## src/rtl/inst_decode_stage.sv

```systemverilog
// Decode stage: RV64IM+Zicsr instruction decode with a registered output
// and a two-entry skid buffer between fetch and execute.

package corectrl_pkg;
  localparam int XLEN = 64;

  typedef enum logic [2:0] {
    INST_X = 3'd0,
    INST_R = 3'd1,
    INST_I = 3'd2,
    INST_S = 3'd3,
    INST_B = 3'd4,
    INST_U = 3'd5,
    INST_J = 3'd6
  } inst_type_e;

  // 24-bit decoded control word; rsvd keeps the layout at its fixed width
  typedef struct packed {
    inst_type_e  itype;
    logic [2:0]  funct3;
    logic [6:0]  funct7;
    logic        rwb_en;
    logic        is_aluop;
    logic        is_muldiv;
    logic        is_op32;
    logic        is_lui;
    logic        is_jump;
    logic        is_load;
    logic        is_csr;
    logic [2:0]  rsvd;
  } inst_ctrl_t;

  localparam logic [3:0] ILLEGAL_INSTRUCTION = 4'd2;

  typedef struct packed {
    logic            valid;
    logic [3:0]      cause;
    logic [XLEN-1:0] value;
  } exc_info_t;
endpackage

module inst_decode_stage
  import corectrl_pkg::*;
#(
  parameter int XLEN = 64,
  parameter int ILEN = 32
) (
  input  logic            clk,
  input  logic            rst,
  input  logic            flush,
  input  logic            if_valid,
  output logic            if_ready,
  input  logic [XLEN-1:0] if_addr,
  input  logic [ILEN-1:0] if_bits,
  output logic            id_valid,
  input  logic            id_ready,
  output logic [XLEN-1:0] id_addr,
  output logic [ILEN-1:0] id_bits,
  output inst_ctrl_t      id_ctrl,
  output logic [XLEN-1:0] id_imm,
  output exc_info_t       id_exc
);

  typedef struct packed {
    logic [XLEN-1:0] addr;
    logic [ILEN-1:0] bits;
    inst_ctrl_t      ctrl;
    logic [XLEN-1:0] imm;
    exc_info_t       exc;
  } entry_t;

  entry_t m_q, m_d, s_q, s_d, new_ent;
  logic   m_vld_q, m_vld_d, s_vld_q, s_vld_d;
  logic   acc, dlv, ill;

  // Combinational decode of the word presented by fetch
  always_comb begin
    new_ent             = '0;
    ill                 = 1'b0;
    new_ent.addr        = if_addr;
    new_ent.bits        = if_bits;
    new_ent.ctrl.itype  = INST_X;
    new_ent.ctrl.funct3 = if_bits[14:12];
    new_ent.ctrl.funct7 = if_bits[31:25];
    case (if_bits[6:0])
      7'b0110011: begin
        new_ent.ctrl.itype     = INST_R;
        new_ent.ctrl.rwb_en    = 1'b1;
        new_ent.ctrl.is_aluop  = 1'b1;
        new_ent.ctrl.is_muldiv = (if_bits[31:25] == 7'b0000001);
      end
      7'b0111011: begin
        new_ent.ctrl.itype     = INST_R;
        new_ent.ctrl.rwb_en    = 1'b1;
        new_ent.ctrl.is_aluop  = 1'b1;
        new_ent.ctrl.is_op32   = 1'b1;
        new_ent.ctrl.is_muldiv = (if_bits[31:25] == 7'b0000001);
      end
      7'b0010011: begin
        new_ent.ctrl.itype    = INST_I;
        new_ent.ctrl.rwb_en   = 1'b1;
        new_ent.ctrl.is_aluop = 1'b1;
      end
      7'b0011011: begin
        new_ent.ctrl.itype    = INST_I;
        new_ent.ctrl.rwb_en   = 1'b1;
        new_ent.ctrl.is_aluop = 1'b1;
        new_ent.ctrl.is_op32  = 1'b1;
      end
      7'b0110111: begin
        new_ent.ctrl.itype  = INST_U;
        new_ent.ctrl.rwb_en = 1'b1;
        new_ent.ctrl.is_lui = 1'b1;
      end
      7'b0010111: begin
        new_ent.ctrl.itype  = INST_U;
        new_ent.ctrl.rwb_en = 1'b1;
      end
      7'b1101111: begin
        new_ent.ctrl.itype   = INST_J;
        new_ent.ctrl.rwb_en  = 1'b1;
        new_ent.ctrl.is_jump = 1'b1;
      end
      7'b1100111: begin
        new_ent.ctrl.itype   = INST_I;
        new_ent.ctrl.rwb_en  = 1'b1;
        new_ent.ctrl.is_jump = 1'b1;
      end
      7'b1100011: new_ent.ctrl.itype = INST_B;
      7'b0000011: begin
        new_ent.ctrl.itype   = INST_I;
        new_ent.ctrl.rwb_en  = 1'b1;
        new_ent.ctrl.is_load = 1'b1;
      end
      7'b0100011: new_ent.ctrl.itype = INST_S;
      7'b1110011: begin
        new_ent.ctrl.itype  = INST_I;
        new_ent.ctrl.is_csr = 1'b1;
        new_ent.ctrl.rwb_en = (if_bits[14:12] != 3'b000);
      end
      // fence family decodes as a plain I-type with no side effects
      7'b0001111: new_ent.ctrl.itype = INST_I;
      // every legal opcode ends in 2'b11, so compressed/garbage words land here
      default:    ill = 1'b1;
    endcase

    case (new_ent.ctrl.itype)
      INST_I:  new_ent.imm = {{(XLEN-12){if_bits[31]}}, if_bits[31:20]};
      INST_S:  new_ent.imm = {{(XLEN-12){if_bits[31]}}, if_bits[31:25], if_bits[11:7]};
      INST_B:  new_ent.imm = {{(XLEN-13){if_bits[31]}}, if_bits[31], if_bits[7],
                              if_bits[30:25], if_bits[11:8], 1'b0};
      INST_U:  new_ent.imm = {{(XLEN-32){if_bits[31]}}, if_bits[31:12], 12'b0};
      INST_J:  new_ent.imm = {{(XLEN-21){if_bits[31]}}, if_bits[31], if_bits[19:12],
                              if_bits[20], if_bits[30:21], 1'b0};
      default: new_ent.imm = '0;
    endcase

    if (ill) begin
      new_ent.exc.valid = 1'b1;
      new_ent.exc.cause = ILLEGAL_INSTRUCTION;
      new_ent.exc.value = {{(XLEN-ILEN){1'b0}}, if_bits};
    end
  end

  assign if_ready = !s_vld_q;
  assign acc      = if_valid && if_ready;
  assign dlv      = m_vld_q && id_ready;

  // Skid-buffer next state: M refills from S first to keep FIFO order
  always_comb begin
    m_d     = m_q;
    s_d     = s_q;
    m_vld_d = m_vld_q;
    s_vld_d = s_vld_q;
    if (flush) begin
      m_vld_d = 1'b0;
      s_vld_d = 1'b0;
    end else if (!m_vld_q || dlv) begin
      if (s_vld_q) begin
        m_d     = s_q;
        m_vld_d = 1'b1;
        s_vld_d = 1'b0;
      end else if (acc) begin
        m_d     = new_ent;
        m_vld_d = 1'b1;
      end else begin
        m_vld_d = 1'b0;
      end
    end else if (acc) begin
      s_d     = new_ent;
      s_vld_d = 1'b1;
    end
  end

  // State registers; an all-zero entry reads as itype INST_X
  always_ff @(posedge clk) begin
    if (!rst) begin
      m_q     <= '0;
      s_q     <= '0;
      m_vld_q <= 1'b0;
      s_vld_q <= 1'b0;
    end else begin
      m_q     <= m_d;
      s_q     <= s_d;
      m_vld_q <= m_vld_d;
      s_vld_q <= s_vld_d;
    end
  end

  assign id_valid = m_vld_q;
  assign id_addr  = m_q.addr;
  assign id_bits  = m_q.bits;
  assign id_ctrl  = m_q.ctrl;
  assign id_imm   = m_q.imm;
  assign id_exc   = m_q.exc;

endmodule

```

## config.mk

```make
export PLATFORM = asap7
export DESIGN_NAME = inst_decode_stage
export DESIGN_NICKNAME = d
export VERILOG_FILES = /design/src/rtl/inst_decode_stage.sv
export SDC_FILE = /design/constraint.sdc
export NUM_CORES = 1
export LEC_CHECK = 0
export ABC_AREA = 1
export BUFFER_PORTS_ARGS = -buffer_cell BUFx3_ASAP7_75t_R
export CORE_ASPECT_RATIO = 1.25
export CORE_MARGIN = 1
export CORE_UTILIZATION = 39
export CORNER = BC
export CTS_CLUSTER_SIZE = 8
export DETAILED_ROUTE_END_ITERATION = 6
export GPL_TIMING_DRIVEN = 0
export HOLD_SLACK_MARGIN = 8.0
export SETUP_SLACK_MARGIN = 10.0
export SLEW_MARGIN = 0
export SYNTH_ARGS = -nofsm -noshare
export SYNTH_HDL_FRONTEND = slang
export SYNTH_SLANG_ARGS = --single-unit
```

## constraint.sdc

```tcl
# times in ps, capacitances in fF
create_clock -name clk -period 230 [get_ports clk]
set_input_delay 46 -clock clk [delete_from_list [all_inputs] [get_ports clk]]
set_output_delay 46 -clock clk [all_outputs]
set_load 10 [all_outputs]
```

## asap7_excerpts/config.mk

```make
# Excerpt of asap7/config.mk
# The design's config.mk overrides what is set with ?=.
export DONT_USE_CELLS          = *x1p*_ASAP7* *xp*_ASAP7*
export DONT_USE_CELLS          += SDF* ICG*
export IO_PLACER_H             ?= M4
export IO_PLACER_V             ?= M5
export PLACE_DENSITY ?= 0.60
export MIN_ROUTING_LAYER       ?= M2
export MIN_CLK_ROUTING_LAYER   ?= M4
export MAX_ROUTING_LAYER       ?= M7
```

## asap7_excerpts/tech.lef

```lef
# Excerpt of asap7/lef/asap7_tech_1x_201209.lef
LAYER M2
  TYPE ROUTING ;
  DIRECTION HORIZONTAL ;
  WIDTH 0.018 ;
  PITCH 0.045 0.036 ;
END M2
LAYER M3
  TYPE ROUTING ;
  DIRECTION VERTICAL ;
  PITCH 0.036 ;
  WIDTH 0.018 ;
END M3
LAYER M4
  TYPE ROUTING ;
  DIRECTION HORIZONTAL ;
  PITCH 0.048 ;
  WIDTH 0.024 ;
END M4
LAYER M5
  TYPE ROUTING ;
  DIRECTION VERTICAL ;
  PITCH 0.048 ;
  WIDTH 0.024 ;
END M5
LAYER M6
  TYPE ROUTING ;
  DIRECTION HORIZONTAL ;
  PITCH 0.064 ;
  WIDTH 0.032 ;
END M6
LAYER M7
  TYPE ROUTING ;
  DIRECTION VERTICAL ;
  PITCH 0.064 ;
  WIDTH 0.032 ;
  TYPE ROUTING ;
  DIRECTION VERTICAL ;
END M7
# Excerpt of asap7/lef/asap7sc7p5t_28_R_1x_220121a.lef
SITE asap7sc7p5t
  CLASS CORE ;
  SIZE 0.054 BY 0.270 ;
END asap7sc7p5t
```

## asap7_excerpts/setRC.tcl

```tcl
# Excerpt of asap7/setRC.tcl
# Resistance in kohm and capacitance in fF, per um of wire. Final timing uses extracted values instead.
set_layer_rc -layer M2 -resistance 4.62311E-02 -capacitance 1.84542E-01
set_layer_rc -layer M3 -resistance 3.63251E-02 -capacitance 1.53955E-01
set_layer_rc -layer M4 -resistance 2.03083E-02 -capacitance 1.89434E-01
set_layer_rc -layer M5 -resistance 1.93005E-02 -capacitance 1.71593E-01
set_layer_rc -layer M6 -resistance 1.18619E-02 -capacitance 1.76146E-01
set_layer_rc -layer M7 -resistance 1.25311E-02 -capacitance 1.47030E-01
set_wire_rc -signal -resistance 3.23151E-02 -capacitance 1.73323E-01
set_wire_rc -clock -resistance 5.13971E-02 -capacitance 1.44549E-01
```

## asap7_excerpts/cells.lib

```liberty
/* An excerpt, not the whole library; the values are those that the flow read. It holds, for a
   selection of cell families, the type with the most instances after synthesis (run 1). Some cells
   of the worst setup path after layout (run 1) are included. Delay tables are given for some arcs
   of that path, cut to the rows and columns near its slews and loads. All files have the units and
   conditions of the first. Everything else is left out. */
/* asap7/lib/NLDM/asap7sc7p5t_INVBUF_RVT_FF_nldm_220122.lib.gz */
library (asap7sc7p5t_INVBUF_RVT_FF_nldm_211120) {
  delay_model : table_lookup;
  capacitive_load_unit (1,ff);
  leakage_power_unit : "1pW";
  time_unit : "1ps";
  voltage_unit : "1V";
  nom_temperature : 0;
  nom_voltage : 0.77;
  operating_conditions (PVT_0P77V_0C) {
    process : 1;
    temperature : 0;
    voltage : 0.77;
  }
  lu_table_template (delay_template_7x7_x1) {
    variable_1 : input_net_transition;
    variable_2 : total_output_net_capacitance;
  }
  cell (BUFx2_ASAP7_75t_R) {
    area : 0.0729;
    pin (Y) {
      direction : output;
      function : "A";
      timing () {
        related_pin : "A";
        timing_sense : positive_unate;
        timing_type : combinational;
        cell_rise (delay_template_7x7_x1) {
          index_1 ("5, 10, 20");
          index_2 ("1.44, 2.88");
          values ( \
            "12.833, 15.1458", \
            "14.375, 16.6819", \
            "17.1077, 19.4002" \
          );
        }
      }
    }
    pin (A) {
      direction : input;
      capacitance : 0.577042;
    }
  }
  cell (BUFx6f_ASAP7_75t_R) {
    area : 0.1458;
    pin (Y) {
      direction : output;
      function : "A";
      timing () {
        related_pin : "A";
        timing_sense : positive_unate;
        timing_type : combinational;
        cell_rise (delay_template_7x7_x1) {
          index_1 ("5, 10");
          index_2 ("5.76, 11.52");
          values ( \
            "12.8783, 15.8158", \
            "14.4453, 17.3573" \
          );
        }
      }
    }
    pin (A) {
      direction : input;
      capacitance : 1.33316;
    }
  }
  cell (INVx1_ASAP7_75t_R) {
    area : 0.04374;
    leakage_power () {
      value : 32.6162;
    }
    pin (Y) {
      direction : output;
      function : "!A";
    }
    pin (A) {
      direction : input;
      capacitance : 0.683716;
    }
  }
  cell (INVx4_ASAP7_75t_R) {
    area : 0.08748;
    pin (Y) {
      direction : output;
      function : "!A";
      timing () {
        related_pin : "A";
        timing_sense : negative_unate;
        timing_type : combinational;
        cell_rise (delay_template_7x7_x1) {
          index_1 ("5, 10, 20");
          index_2 ("5.76, 11.52");
          values ( \
            "6.92982, 10.8259", \
            "8.66203, 12.5825", \
            "11.3592, 15.9754" \
          );
        }
      }
    }
    pin (A) {
      direction : input;
      capacitance : 2.5933;
    }
  }
}
/* asap7/lib/NLDM/asap7sc7p5t_OA_RVT_FF_nldm_211120.lib.gz */
library (asap7sc7p5t_OA_RVT_FF_nldm_211120) {
  cell (OA21x2_ASAP7_75t_R) {
    area : 0.10206;
    leakage_power () {
      value : 118.393;
    }
    pin (Y) {
      direction : output;
      function : "(A1 * B) + (A2 * B)";
    }
    pin (A1) {
      direction : input;
      capacitance : 0.618357;
    }
    pin (A2) {
      direction : input;
      capacitance : 0.64849;
    }
    pin (B) {
      direction : input;
      capacitance : 0.636321;
    }
  }
}
/* asap7/lib/NLDM/asap7sc7p5t_SEQ_RVT_FF_nldm_220123.lib */
library (asap7sc7p5t_SEQ_RVT_FF_nldm_220123) {
  lu_table_template (delay_template_7x7) {
    variable_1 : input_net_transition;
    variable_2 : total_output_net_capacitance;
  }
  cell (DFFHQNx1_ASAP7_75t_R) {
    area : 0.2916;
    leakage_power () {
      value : 150.698;
    }
    pin (QN) {
      direction : output;
      function : "IQN";
    }
    pin (CLK) {
      direction : input;
      capacitance : 0.52201;
    }
    pin (D) {
      direction : input;
      capacitance : 0.62135;
    }
    ff (IQN,IQNN) {
      clocked_on : "CLK";
      next_state : "!D";
    }
  }
  cell (DFFHQNx2_ASAP7_75t_R) {
    area : 0.30618;
    pin (QN) {
      direction : output;
      function : "IQN";
      timing () {
        related_pin : "CLK";
        timing_sense : non_unate;
        timing_type : rising_edge;
        cell_fall (delay_template_7x7) {
          index_1 ("5, 10");
          index_2 ("1.44, 2.88");
          values ( \
            "39.9083, 43.9944", \
            "41.4538, 45.5373" \
          );
        }
      }
    }
    pin (CLK) {
      direction : input;
      capacitance : 0.521959;
    }
    pin (D) {
      direction : input;
      capacitance : 0.621553;
    }
    ff (IQN,IQNN) {
      clocked_on : "CLK";
      next_state : "!D";
    }
  }
}
```

Word-level counts from Yosys, hierarchy flattened:

Index checks and enable logic that the tools add are counted.

* register bits after elaboration: 505
* logic and storage cells: 93
* output and inout port bits: 255

* equality and inequality tests: 19
* reductions and logical operators: 19
* muxes and demuxes: 15
* bitwise gates (word level): 3

Operators with widths (number)
* $mux 253: 2
* $pmux 64 s5: 1
* $mux 69: 1
* $eq 7x6->1 const B: 4
* $eq 7x7->1 const B: 4
* $eq 7x5->1 const B: 3
* $pmux 3 s6: 1
* $reduce_or 13->1: 1
* $reduce_or 2->1: 5
* $eq 3x3->1 const B: 3
* $mux 1: 9
* $reduce_or 9->1: 1
* $eq 7x1->1 const B: 1
* $eq 7x2->1 const B: 1
* $eq 7x4->1 const B: 1
* $eq 3x2->1 const B: 2
* $reduce_and 3->1: 2
* $reduce_or 6->1: 1
* $reduce_or 4->1: 1
* $not 1->1: 3
* $reduce_bool 3->1: 1
* $reduce_or 3->1: 1
* $logic_and 1x1->1: 2
* $logic_not 1->1: 2
* other kinds (3): 3

Depth between registers and ports, before layout:

Gate-level depths: netlist (run 1).

* depth in word-level cells: 7
* mapped depth: 11
* gate-level depth less buffers: 10

Worst setup path before layout (run 1):

No wires, ideal clock.

* kind: reg-to-reg
* start: register s_vld_q
* end: register m_q (netlist bit id_addr[24])
* arrival time: 220.4 ps
* clock period less this slack: 235.5 ps
* slack: -5.5 ps
* stages on the path, launching flop included: 10
* required time: 214.9 ps
* library setup time: 15.1 ps
* path through: DFFHQNx1 BUFx2 NAND2x1 NAND2x1 NOR2x1 INVx2 BUFx2 BUFx3 AO21x1 AOI21x1

* word-level cells in the longest chain between the ends: 4
* elaborated cells between the ends (all ways): 5
* classes of those cells: mux (1); reduce/logical (4)

Ends and longest elaborated chain
* start: declaration: RTL line 73 `logic m_vld_q, m_vld_d, s_vld_q, s_vld_d;`
* start signal: assignment: RTL line 206 `s_vld_q <= s_vld_d;`
* $logic_not 1->1: RTL line 165 `assign if_ready = !s_vld_q;`
* $logic_and 1x1->1: RTL line 166 `assign acc = if_valid && if_ready;`
* $reduce_bool 2->1 (no line)
* $reduce_and 3->1 (no line)
* end signal: assignment: RTL line 203 `m_q <= m_d;`
* end: declaration: RTL line 72 `entry_t m_q, m_d, s_q, s_d, new_ent;`

Parallel ways exist; a longest one is shown, timed or not.
A chain may end at the register's enable or synchronous reset.

Cells and area after synthesis (run 1), for the excerpt's cell types:

Cells by type
* DFFHQNx1: number 346, area of all instances 100.894 µm²
* INVx1: number 281, area of all instances 12.291 µm²
* OA21x2: number 243, area of all instances 24.801 µm²
* BUFx2: number 215, area of all instances 15.674 µm²
* BUFx6f: number 7, area of all instances 1.021 µm²
* INVx4: number 1, area of all instances 0.087 µm²
* types not in the excerpt (29): number 941, area of all instances 101.491 µm²
* all cells: number 2034, area of all instances 256.258 µm²

Cell delays on the worst setup path of the routed design (run 1):

Loads are pin plus wire capacitance. Wire resistance can move a delay away from a plain table lookup.

* kind: reg-to-output
* clock arrival at the launching flip-flop: 72.8 ps

Arc by arc
* DFFHQNx2: pins CLK->QN, edge in and out rise->fall, wire delay to the input 0.0 ps, input slew 8.0 ps, fanout 1, load capacitance 1.41 fF, arc delay 40.7 ps, output arrival 113.5 ps
* BUFx6f: pins A->Y, edge in and out fall->fall, wire delay to the input 0.1 ps, input slew 15.9 ps, fanout 5, load capacitance 12.99 fF, arc delay 18.5 ps, output arrival 132.1 ps
* INVx4: pins A->Y, edge in and out fall->rise, wire delay to the input 3.3 ps, input slew 18.9 ps, fanout 8, load capacitance 6.20 fF, arc delay 11.2 ps, output arrival 146.6 ps
* BUFx2: pins A->Y, edge in and out rise->rise, wire delay to the input 0.3 ps, input slew 14.4 ps, fanout 1, load capacitance 1.75 fF, arc delay 16.0 ps, output arrival 162.9 ps
* BUFx6f: pins A->Y, edge in and out rise->rise, wire delay to the input 0.3 ps, input slew 8.8 ps, fanout 1, load capacitance 10.40 fF, arc delay 15.5 ps, output arrival 178.7 ps

* arrival time: 180.4 ps
* required time: 184.0 ps
* slack: 3.6 ps

==> flow_summary.ini, run 1 <==
[worst_setup_path]
cp-end-kind = output port
crit_fanout = 8
crit_chain = BUFx6f, INVx4, BUFx2, BUFx6f
crit_start = id_imm[62]$_SDFFE_PN0P_
crit_path_top_delay_cell = DFFHQNx2
crit_path_max_incr_delay_ps = 41
path_depth = 4
arrival_ps = 180
crit_buf_inv = 4
cpLargestDelayFamily = buffers and inverters
path_common_cell = BUFx6f
worstSetupPathType = reg -> out
critPathLaunchType = register
r2r_cells = 9
r2r_start = s_vld_q$_SDFFE_PP0P_
worst_ep_required_time_ps = 184

[cts]
cts_made_buffers = 49
clockBufferDepth = 3
clockRootBuffer = BUFx8
cts_tree = done
insertion_delay_ps = 74
clk_pin_slew_worst_paths_ps = 8
cts_htree_levels = 2
clock-sinks = 346

[sta]
fin_crit_ps = 226
skew_ps = 7.49
fmax_mhz = 4420
worst_slew_pin_slew_ps = 87.9
setup_viol = 0
finalHoldViolCount = 0
setup_ws_ps = 3.59
tns_ps = 0
rsz0062_at_grt = true
relSlewSlack_pct = 72.5
finalMaxSlewViolations = 0
period_share_pct = 98.4
whs_ps = 11.9

[placement]
dp_hpwl_mm = 5.38
portBuffers = 313
place_ws_ps = -10.7
gp_congestion = 0.577
place_area_sq_um = 291
dpl.cell_count = 2594

[logic_synthesis]
synth.distinct_cells = 35
synth_top_area_share_pct = 39.4
yosysTopAreaCell = DFFHQNx1
synth-async-reset-ratio_pct = 0
synthesis.area_sq_um = 256
syn_inst = 2034
synthTopCellsByArea = DFFHQNx1 39%, AOI21x1 11%, OA21x2 9.7%, NAND2x1 7.4%, AO21x1 6.9%
synth_seq_cells = 346
yosys_warnings = 1
ys.flop_type = DFFHQNx1
seq_area_frac_synth_pct = 39.4
avgSynthCellArea_sq_um = 0.126

[die]
rows = 105
initial_core_util_pct = 39.5
die_w_um = 24.9
core-area_sq_um = 649
die-area_sq_um = 764
ios = 356
fp.dieH_um = 30.7

[worst_hold_path]
holdCritPathClass = in -> reg
min_from = if_bits[15]
whs_path_depth = 4

[drt]
drt_iter0_drc = 200
dr_total_vias = 19580
viasPerCell = 6.96
wl_m2_mm = 2.72
drc = 0
wl_m3_mm = 3.58
firstDrtPassIters = 3
finalWirelength_mm = 7.18
route.m4.wl_um = 636
wl_per_cell_um = 2.55
ant_nets = 0

[layout]
drive_above_1_share_pct = 44.1
synthToLayoutAreaGrowth_pct = 26.0
fin_util_pct = 49.7
fin_area_sq_um = 323
diodes = 0
fin_cells = 2813
nets = 2701
nFillCells = 3358

[global_route]
grt_start_max_net_pins = 13
grt_pass1_vias = 18291
grt_pass1_wl_mm = 10.6
grt_use_total_pct = 11.1
grt-ovfl-total = 0

[flow_run]
drv_cap = 0

[power]
p_total_mw = 6.74
p_per_area_nw_per_um2 = 20900
irDropWorstVdd_uv = 7670
p_leak_nw = 212

[run_status]
status = complete, no violations
-- placed cells by master, fill, tap and decap left out, drive strengths merged, types with 2 or more instances in the layout --
cell type,Yosys,routed
BUF,242,769
DFFHQN,346,346
INV,289,294
OA21,243,243
AOI21,241,241
NAND2,222,222
AO21,201,201
OA211,71,71
NOR2,55,55
OAI21,54,54
NAND3,39,39
TIELO,1,38
AND2,8,8
AND3,6,6
AO32,4,4
OR2,2,2
OR4,2,2
AOI221,2,2
AOI211,2,2
OR3,2,2
-- layout make-up --
type,count,area (sq um),share of cell area [%]
flip-flops and latches,346,101,31.3
tie cells,38,1.66,0.515
inverters,289,12.9,3.99
repair inverters,3,0.262,0.0813
clock buffers,52,15.7,4.86
plain buffers,242,20.4,6.31
repair buffers,475,41.3,12.8
well taps,210,6.12,1.90
clock inverters,2,0.248,0.0768
multi-input cells,1156,123,38.2
-- kinds of logic (layout without fill, tap and decap cells) --
logic type | Yosys count | after routing | share of synthesized area [%]
buffers and inverters | 531 | 1063 | 12.5
flip-flops | 346 | 346 | 39.4
AO/OA/AOI/OAI | 818 | 818 | 33.7
other | 1 | 38 | 0.0171
AND/OR/NAND/NOR | 338 | 338 | 14.5
-- worst register-to-register path, stage by stage, from the launching register on --
cell,delay [ps]
DFFHQNx2,44
BUFx6f,18
NAND2x1,15
NAND2x1,10
NOR2x1,15
BUFx6f,17
BUFx4f,19
BUFx4f,22
OA21x2,25
OA21x2,16
-- report_power, final --
group,leakage (nW),internal (mW),total (mW),switching (mW)
registers,56.7,2.41,2.46,0.0462
logic,139,0.509,1.33,0.825
clock network,16.0,1.93,2.95,1.02
total,212,4.85,6.74,1.89
-- synth_stat cells, types with 2 or more instances --
master and instances:
NAND3x2 30, AOI211x1 2, AND2x2 7, OA21x2 243
AND3x1 6, OR4x1 2, AOI221x1 2, DFFHQNx1 346
BUFx3 11, AO32x1 4, NOR2x1 53, INVx2 6
NAND2x2 5, AO21x1 201, OAI21x1 54, NOR2x2 2
BUFx12f 3, OA211x2 71, NAND2x1 217, NAND3x1 9
BUFx6f 7, BUFx4f 5, OR2x2 2, INVx1 281
BUFx2 215, AOI21x1 241
-- layer usage --
layer  up-vias  GRT usage (%)  part of all wire (%)
M7           -              0                     0
M6           0              0                     0
M5           0           2.49                   3.2
M4         234           3.16                   8.9
M3        1043           23.8                    50
M2       10711           24.5                    38
M1        7592              -                     -
-- what timing repair did --
item                                    in CTS  in global routing
hold endpoints to repair                   160                  0
hold buffers                               155                  0
resized for setup                           93                 37
setup buffers                                2                  4
endpoints found under the setup margin     197                263
gates cloned                                 3                  1
-- sequential cells by signal, summed over array words and instances (netlist names) --
register  flops
s_q         172
id_addr      64
id_exc       33
id_imm       32
id_bits      31
id_ctrl      12
id_valid      1
s_vld_q       1
-- path summary, 6_finish.rpt --
| check | endpoint | slack (ps) |
|---|---|---|
| setup / recovery | id_imm[45] | 4 |
| hold / removal | s_q[172]$_SDFFE_PN0P_ | 12 |
| setup reg to reg | id_bits[29]$_SDFFE_PN0P_ | 14 |
| hold reg to reg | s_q[137]$_SDFFE_PN0P_ | 36 |
Power figures use the tool's default switching activity.
==> run 2, diff against run 1 <==
--- a/config.mk
+++ b/config.mk
@@ -13,7 +13,6 @@
 export CORNER = BC
 export CTS_CLUSTER_SIZE = 8
 export DETAILED_ROUTE_END_ITERATION = 6
-export GPL_TIMING_DRIVEN = 0
 export HOLD_SLACK_MARGIN = 8.0
 export SETUP_SLACK_MARGIN = 10.0
 export SLEW_MARGIN = 0
==> run 2 against run 1 <==
Power rose by 1.1%. Utilization barely moved. Critical path depth fell by 1. Fmax fell by 1.3%.
==> flow_summary.ini, run 2 (same netlist as run 1, synthesis figures left out) <==
[run_status]
status = complete, no violations

[drt]
wl_per_cell_um = 2.46
drt_iter0_drc = 233
viasPerCell = 7.06
ant_nets = 0
drc = 0
firstDrtPassIters = 4
finalWirelength_mm = 6.64
dr_total_vias = 19051

[layout]
final_cell_mix = 345 x DFFHQNx1, 342 x BUFx3, 278 x INVx1, 243 x OA21x2, 241 x AOI21x1
nets = 2578
drive_above_1_share_pct = 41.8
layout_commonest_cell = DFFHQNx1
synthToLayoutAreaGrowth_pct = 26.1
regMostFlops = s_q
diodes = 0
fin_area_sq_um = 323
largest_reg_flops = 172

[sta]
rsz0062_at_grt = true
period_share_pct = 99.7
fmax_mhz = 4360
tns_ps = 0
setup_viol = 0
skew_ps = 7.22
setup_ws_ps = 0.696
fin_crit_ps = 229
worst_slew_pin_slew_ps = 84.7
finalHoldViolCount = 0
relSlewSlack_pct = 73.5
finalMaxSlewViolations = 0

[die]
die-area_sq_um = 764
core-area_sq_um = 649
initial_core_util_pct = 39.5
ios = 356
die_w_um = 24.9
fp.dieH_um = 30.7
rows = 105

[worst_setup_path]
arrival_ps = 183
worst_ep_required_time_ps = 184
worstSetupPathType = reg -> out
critPathLaunchType = register
cp-end-kind = output port
crit_fanout = 8

[global_route]
grt_start_max_net_pins = 42
grt_pass1_wl_mm = 9.81
grt-ovfl-total = 0
gr-max-usage-layer = M2
grt_use_m3_pct = 21.3
grt_use_total_pct = 10.0
grtUsagem4_pct = 2.85
grt_pass1_vias = 17884
grtUsagem2_pct = 22.2

[cts]
cts_made_buffers = 49
cts_tree = done
clockBufferDepth = 3
clock-sinks = 346
clockRootBuffer = BUFx8
cts_htree_levels = 2
clk_pin_slew_worst_paths_ps = 8
insertion_delay_ps = 74

[power]
p_total_mw = 6.82
irDropWorstVdd_uv = 8730
p_leak_nw = 219
p_per_area_nw_per_um2 = 21100

[placement]
gp_congestion = 0.558
dp_hpwl_mm = 4.53
place_ws_ps = -4.46
portBuffers = 317
place_area_sq_um = 284

[worst_hold_path]
holdCritPathClass = in -> reg

[flow_run]
drv_cap = 0
## run 2: cell types whose count changed in the layout (fill, tap and decap cells not counted), sizes merged
cell,before,now
BUF,769,657
INV,294,292
## run 2: path summary, 6_finish.rpt
kind	from	endpoint	slack [ps]	cells after the start
min reg2reg	s_q[183]$_SDFFE_PN0P_	s_q[183]$_SDFFE_PN0P_	36	1
max reg2reg	s_vld_q$_SDFFE_PP0P_	id_ctrl[23]$_SDFFE_PN0P_	5	5
min	if_bits[12]	s_q[169]$_SDFFE_PN0P_	13	4
max	id_imm[62]$_SDFFE_PN0P_	id_imm[45]	0.7	3
## run 2: through the flow
step                hold slack [ps]  util (%)  instances
detailed placement             35.7      43.8       2454
finish                         12.9      49.8       2699
floorplan                      34.4         -       2071
global placement               35.2      43.8       2454
global route                   8.74      49.8       2699
CTS                            8.20      48.9       2672
## run 2: final cells by class
class                           count  area (sq um)
Multi-Input combinational cell   1156           124
Tap cell                          210          6.12
Clock buffer                       61          16.4
Timing Repair inverter              1        0.0729
Sequential cell                   346           101
Clock inverter                      2         0.248
Timing Repair Buffer              596          61.0
Tie cell                           38          1.66
Inverter                          289          13.0
Fill cell                        3129           326
## run 2: worst max-delay path: stages (launching register included)
cell      delay (ps)
DFFHQNx1          43
INVx3             18
BUFx12f           22
BUFx12f           18
## run 2: timing repair
item,4_1_cts,5_1_grt
endpoints found under the hold margin,155,1
pin swaps,0,8
hold buffers,150,1
gates cloned,5,8
endpoints found under the setup margin,34,152
resized for setup,106,64
setup buffers,0,18
## run 2: report_power, final
group,switching [mW],internal [mW],leakage [nW]
Clock,1.04,1.98,16.4
Sequential,0.0464,2.41,56.7
Combinational,0.817,0.517,146
## run 2: routing by layer
metal | share of wire [%] | routed length, um
M6 | 0 | 0
M7 | 0 | 0
M5 | 3.4 | 223
M4 | 8.4 | 557
M3 | 50 | 3320
M2 | 38 | 2540
==> run 3, diff against run 2 <==
--- a/config.mk
+++ b/config.mk
@@ -5,7 +5,6 @@
 export SDC_FILE = /design/constraint.sdc
 export NUM_CORES = 1
 export LEC_CHECK = 0
-export ABC_AREA = 1
 export BUFFER_PORTS_ARGS = -buffer_cell BUFx3_ASAP7_75t_R
 export CORE_ASPECT_RATIO = 1.25
 export CORE_MARGIN = 1
==> run 3 against run 2 <==
The flow now finishes with violations (setup timing). Power decreased by 2.4%. First-iteration DRC count increased by 73%. Clock skew increased by 0.22 ps. Area after synthesis decreased by 7.8%. Critical path type is now reg -> reg. Largest cell class unchanged.
==> flow_summary.ini, run 3 <==
[layout]
drive_above_1_share_pct = 51.6
diodes = 0
layout_commonest_cell = BUFx3
regMostFlops = s_q
nFillCells = 2948
synthToLayoutAreaGrowth_pct = 30.4
fin_util_pct = 51.4
final_cell_mix = 349 x BUFx3, 345 x DFFHQNx1, 312 x OA211x2, 253 x INVx1, 193 x NAND2x1
fin_cells = 2525
nets = 2412
largest_reg_flops = 172

[global_route]
grt_use_total_pct = 10.2
grt-ovfl-total = 0
grt_pass1_vias = 16846
grt_pass1_wl_mm = 9.35
grt_start_max_net_pins = 68

[sta]
skew_ps = 7.44
period_share_pct = 101
rsz0062_at_grt = true
fmax_mhz = 4300
setup_ws_ps = -2.61
relSlewSlack_pct = 57.2
finalMaxSlewViolations = 0
worst_slew_pin_slew_ps = 137
fin_crit_ps = 233
setup_viol = 6
finalHoldViolCount = 0

[power]
p_per_area_nw_per_um2 = 21600
p_leak_nw = 222
irDropWorstVdd_uv = 11800

[cts]
cts_tree = done
insertion_delay_ps = 74
clockRootBuffer = BUFx8
cts_made_buffers = 49
clock-sinks = 346
cts_htree_levels = 2
clockBufferDepth = 3
clk_pin_slew_worst_paths_ps = 9

[logic_synthesis]
synth.distinct_cells = 35
synth_top_area_share_pct = 42.7
synth-async-reset-ratio_pct = 0
ys.flop_type = DFFHQNx1
seq_area_frac_synth_pct = 42.7
ys_top_cells_by_count = 346 x DFFHQNx1, 312 x OA211x2, 258 x INVx1, 231 x BUFx2, 209 x NAND2x1
syn_inst = 1843
synth_seq_cells = 346
yosysTopAreaCell = DFFHQNx1
avgSynthCellArea_sq_um = 0.128
synth_most_common_cell = DFFHQNx1
yosys_warnings = 1
synthesis.area_sq_um = 236
synthTopCellsByArea = DFFHQNx1 43%, OA211x2 15%, NAND2x1 7.7%, BUFx2 7.1%, AOI211x1 5.1%

[drt]
dr_total_vias = 18215
route.m4.wl_um = 598
wl_per_cell_um = 2.53
ant_nets = 0
drt_iter0_drc = 402
drc = 0
finalWirelength_mm = 6.38
viasPerCell = 7.21
wl_m3_mm = 2.98
firstDrtPassIters = 3
wl_m2_mm = 2.56

[die]
die-area_sq_um = 709
die_w_um = 24.0
core-area_sq_um = 599
initial_core_util_pct = 39.4
fp.dieH_um = 29.5
rows = 101
ios = 356

[placement]
gp_congestion = 0.544
dpl.cell_count = 2254
dp_hpwl_mm = 4.07
portBuffers = 317

[worst_setup_path]
crit_fanout = 29
worst_ep_required_time_ps = 289
worstSetupPathType = reg -> reg
arrival_ps = 292
critPathLaunchType = register
cp-end-kind = register

[worst_hold_path]
holdCritPathClass = in -> reg

[run_status]
violations = setup timing
status = finished, violations left

[flow_run]
drv_cap = 0
-- run 3: cell count changes in the layout (fill, tap and decap cells not counted), sizes merged, moves of 28 or more --
| cell | before | now |
|---|---|---|
| OR2 | 2 | 30 |
| NAND3 | 39 | 2 |
| AOI211 | 2 | 69 |
| NOR2 | 55 | 25 |
| AO21 | 201 | 64 |
| OA21 | 243 | 57 |
| AOI21 | 241 | 21 |
| AND3 | 6 | 60 |
| INV | 292 | 260 |
| OAI21 | 54 | 22 |
| AND2 | 8 | 84 |
| OA211 | 71 | 312 |
-- run 3: critical path, cell delays in order, from the launching register on --
cell	delay, ps
DFFHQNx3	54
BUFx6f	21
BUFx6f	13
AND2x4	13
OR3x4	40
BUFx6f	21
NAND2x1	15
OA211x2	21
-- run 3: path summary, 6_finish.rpt --
kind / slack [ps] / from / depth (start not counted) / endpoint
min: 13 / if_bits[21] / 3 / id_imm[21]$_SDFFE_PN0P_
min reg2reg: 40 / id_addr[53]$_SDFFE_PN0P_ / 1 / id_addr[53]$_SDFFE_PN0P_
max reg2reg: -3 / s_vld_q$_SDFFE_PP0P_ / 7 / id_bits[7]$_SDFFE_PN0P_
max: -3 / s_vld_q$_SDFFE_PP0P_ / 7 / id_bits[7]$_SDFFE_PN0P_
-- run 3: kinds of logic (layout without fill, tap and decap cells) --
| family | after synthesis | after routing | synth area share [%] |
|---|---|---|---|
| simple gates | 436 | 436 | 16.5 |
| compound gates | 562 | 562 | 28.4 |
| other cells | 1 | 38 | 0.0185 |
| fa+ha+maj | 1 | 1 | 0.0556 |
| buf+inv | 497 | 940 | 12.4 |
| flops | 346 | 346 | 42.7 |
-- run 3: cell type report --
| cell class | instances | area (sq um) | share of cell area (%) |
|---|---|---|---|
| multi-input cells | 999 | 108 | 35.1 |
| flip-flops and latches | 346 | 101 | 32.8 |
| repair buffers | 618 | 63.4 | 20.6 |
| clock buffers | 61 | 16.1 | 5.23 |
| inverters | 259 | 11.5 | 3.74 |
| well taps | 202 | 5.89 | 1.91 |
| tie cells | 38 | 1.66 | 0.540 |
| clock inverters | 2 | 0.481 | 0.156 |
-- run 3: power by group --
part	internal, mW	switching [mW]	leakage [nW]
Combinational	0.482	0.703	149
Clock	1.95	1.04	16.2
Sequential	2.41	0.0578	56.7
Total	4.85	1.80	222
-- run 3: repair_timing --
item	in CTS	in global routing
resized for setup	59	136
setup endpoints to repair	91	257
setup buffers	17	17
gates cloned	7	18
pin swaps	9	22
hold endpoints to repair	167	1
hold buffers	148	1
-- run 3: metrics by stage --
| stage | power (mW) | instance area (sq um) | worst slack [ps] | hold slack [ps] | TNS [ps] |
|---|---|---|---|---|---|
| 2_1_floorplan | 3.32 | 240 | -5.41 | 39.0 | -155 |
| 3_3_place_gp | 3.56 | 265 | -12.2 | 40.1 | -421 |
| 3_5_place_dp | 3.56 | 265 | -12.4 | 40.1 | -613 |
| 4_1_cts | 6.62 | 297 | 4.47 | 8.17 | 0 |
| 5_1_grt | 6.80 | 308 | -4.76 | 8.37 | -165 |
| 6_report | 6.65 | 308 | -2.61 | 13.1 | -6.90 |
-- run 3: metal layers --
| metal | up-vias | global-route usage (%) | part of all wire (%) |
|---|---|---|---|
| M4 | 247 | 3.23 | 9.4 |
| M2 | 9821 | 24.0 | 40 |
| M6 | 0 | 0 | 0 |
| M7 | - | 0 | 0 |
| M1 | 7017 | - | - |
| M3 | 1130 | 20.1 | 47 |
| M5 | 0 | 2.63 | 3.8 |
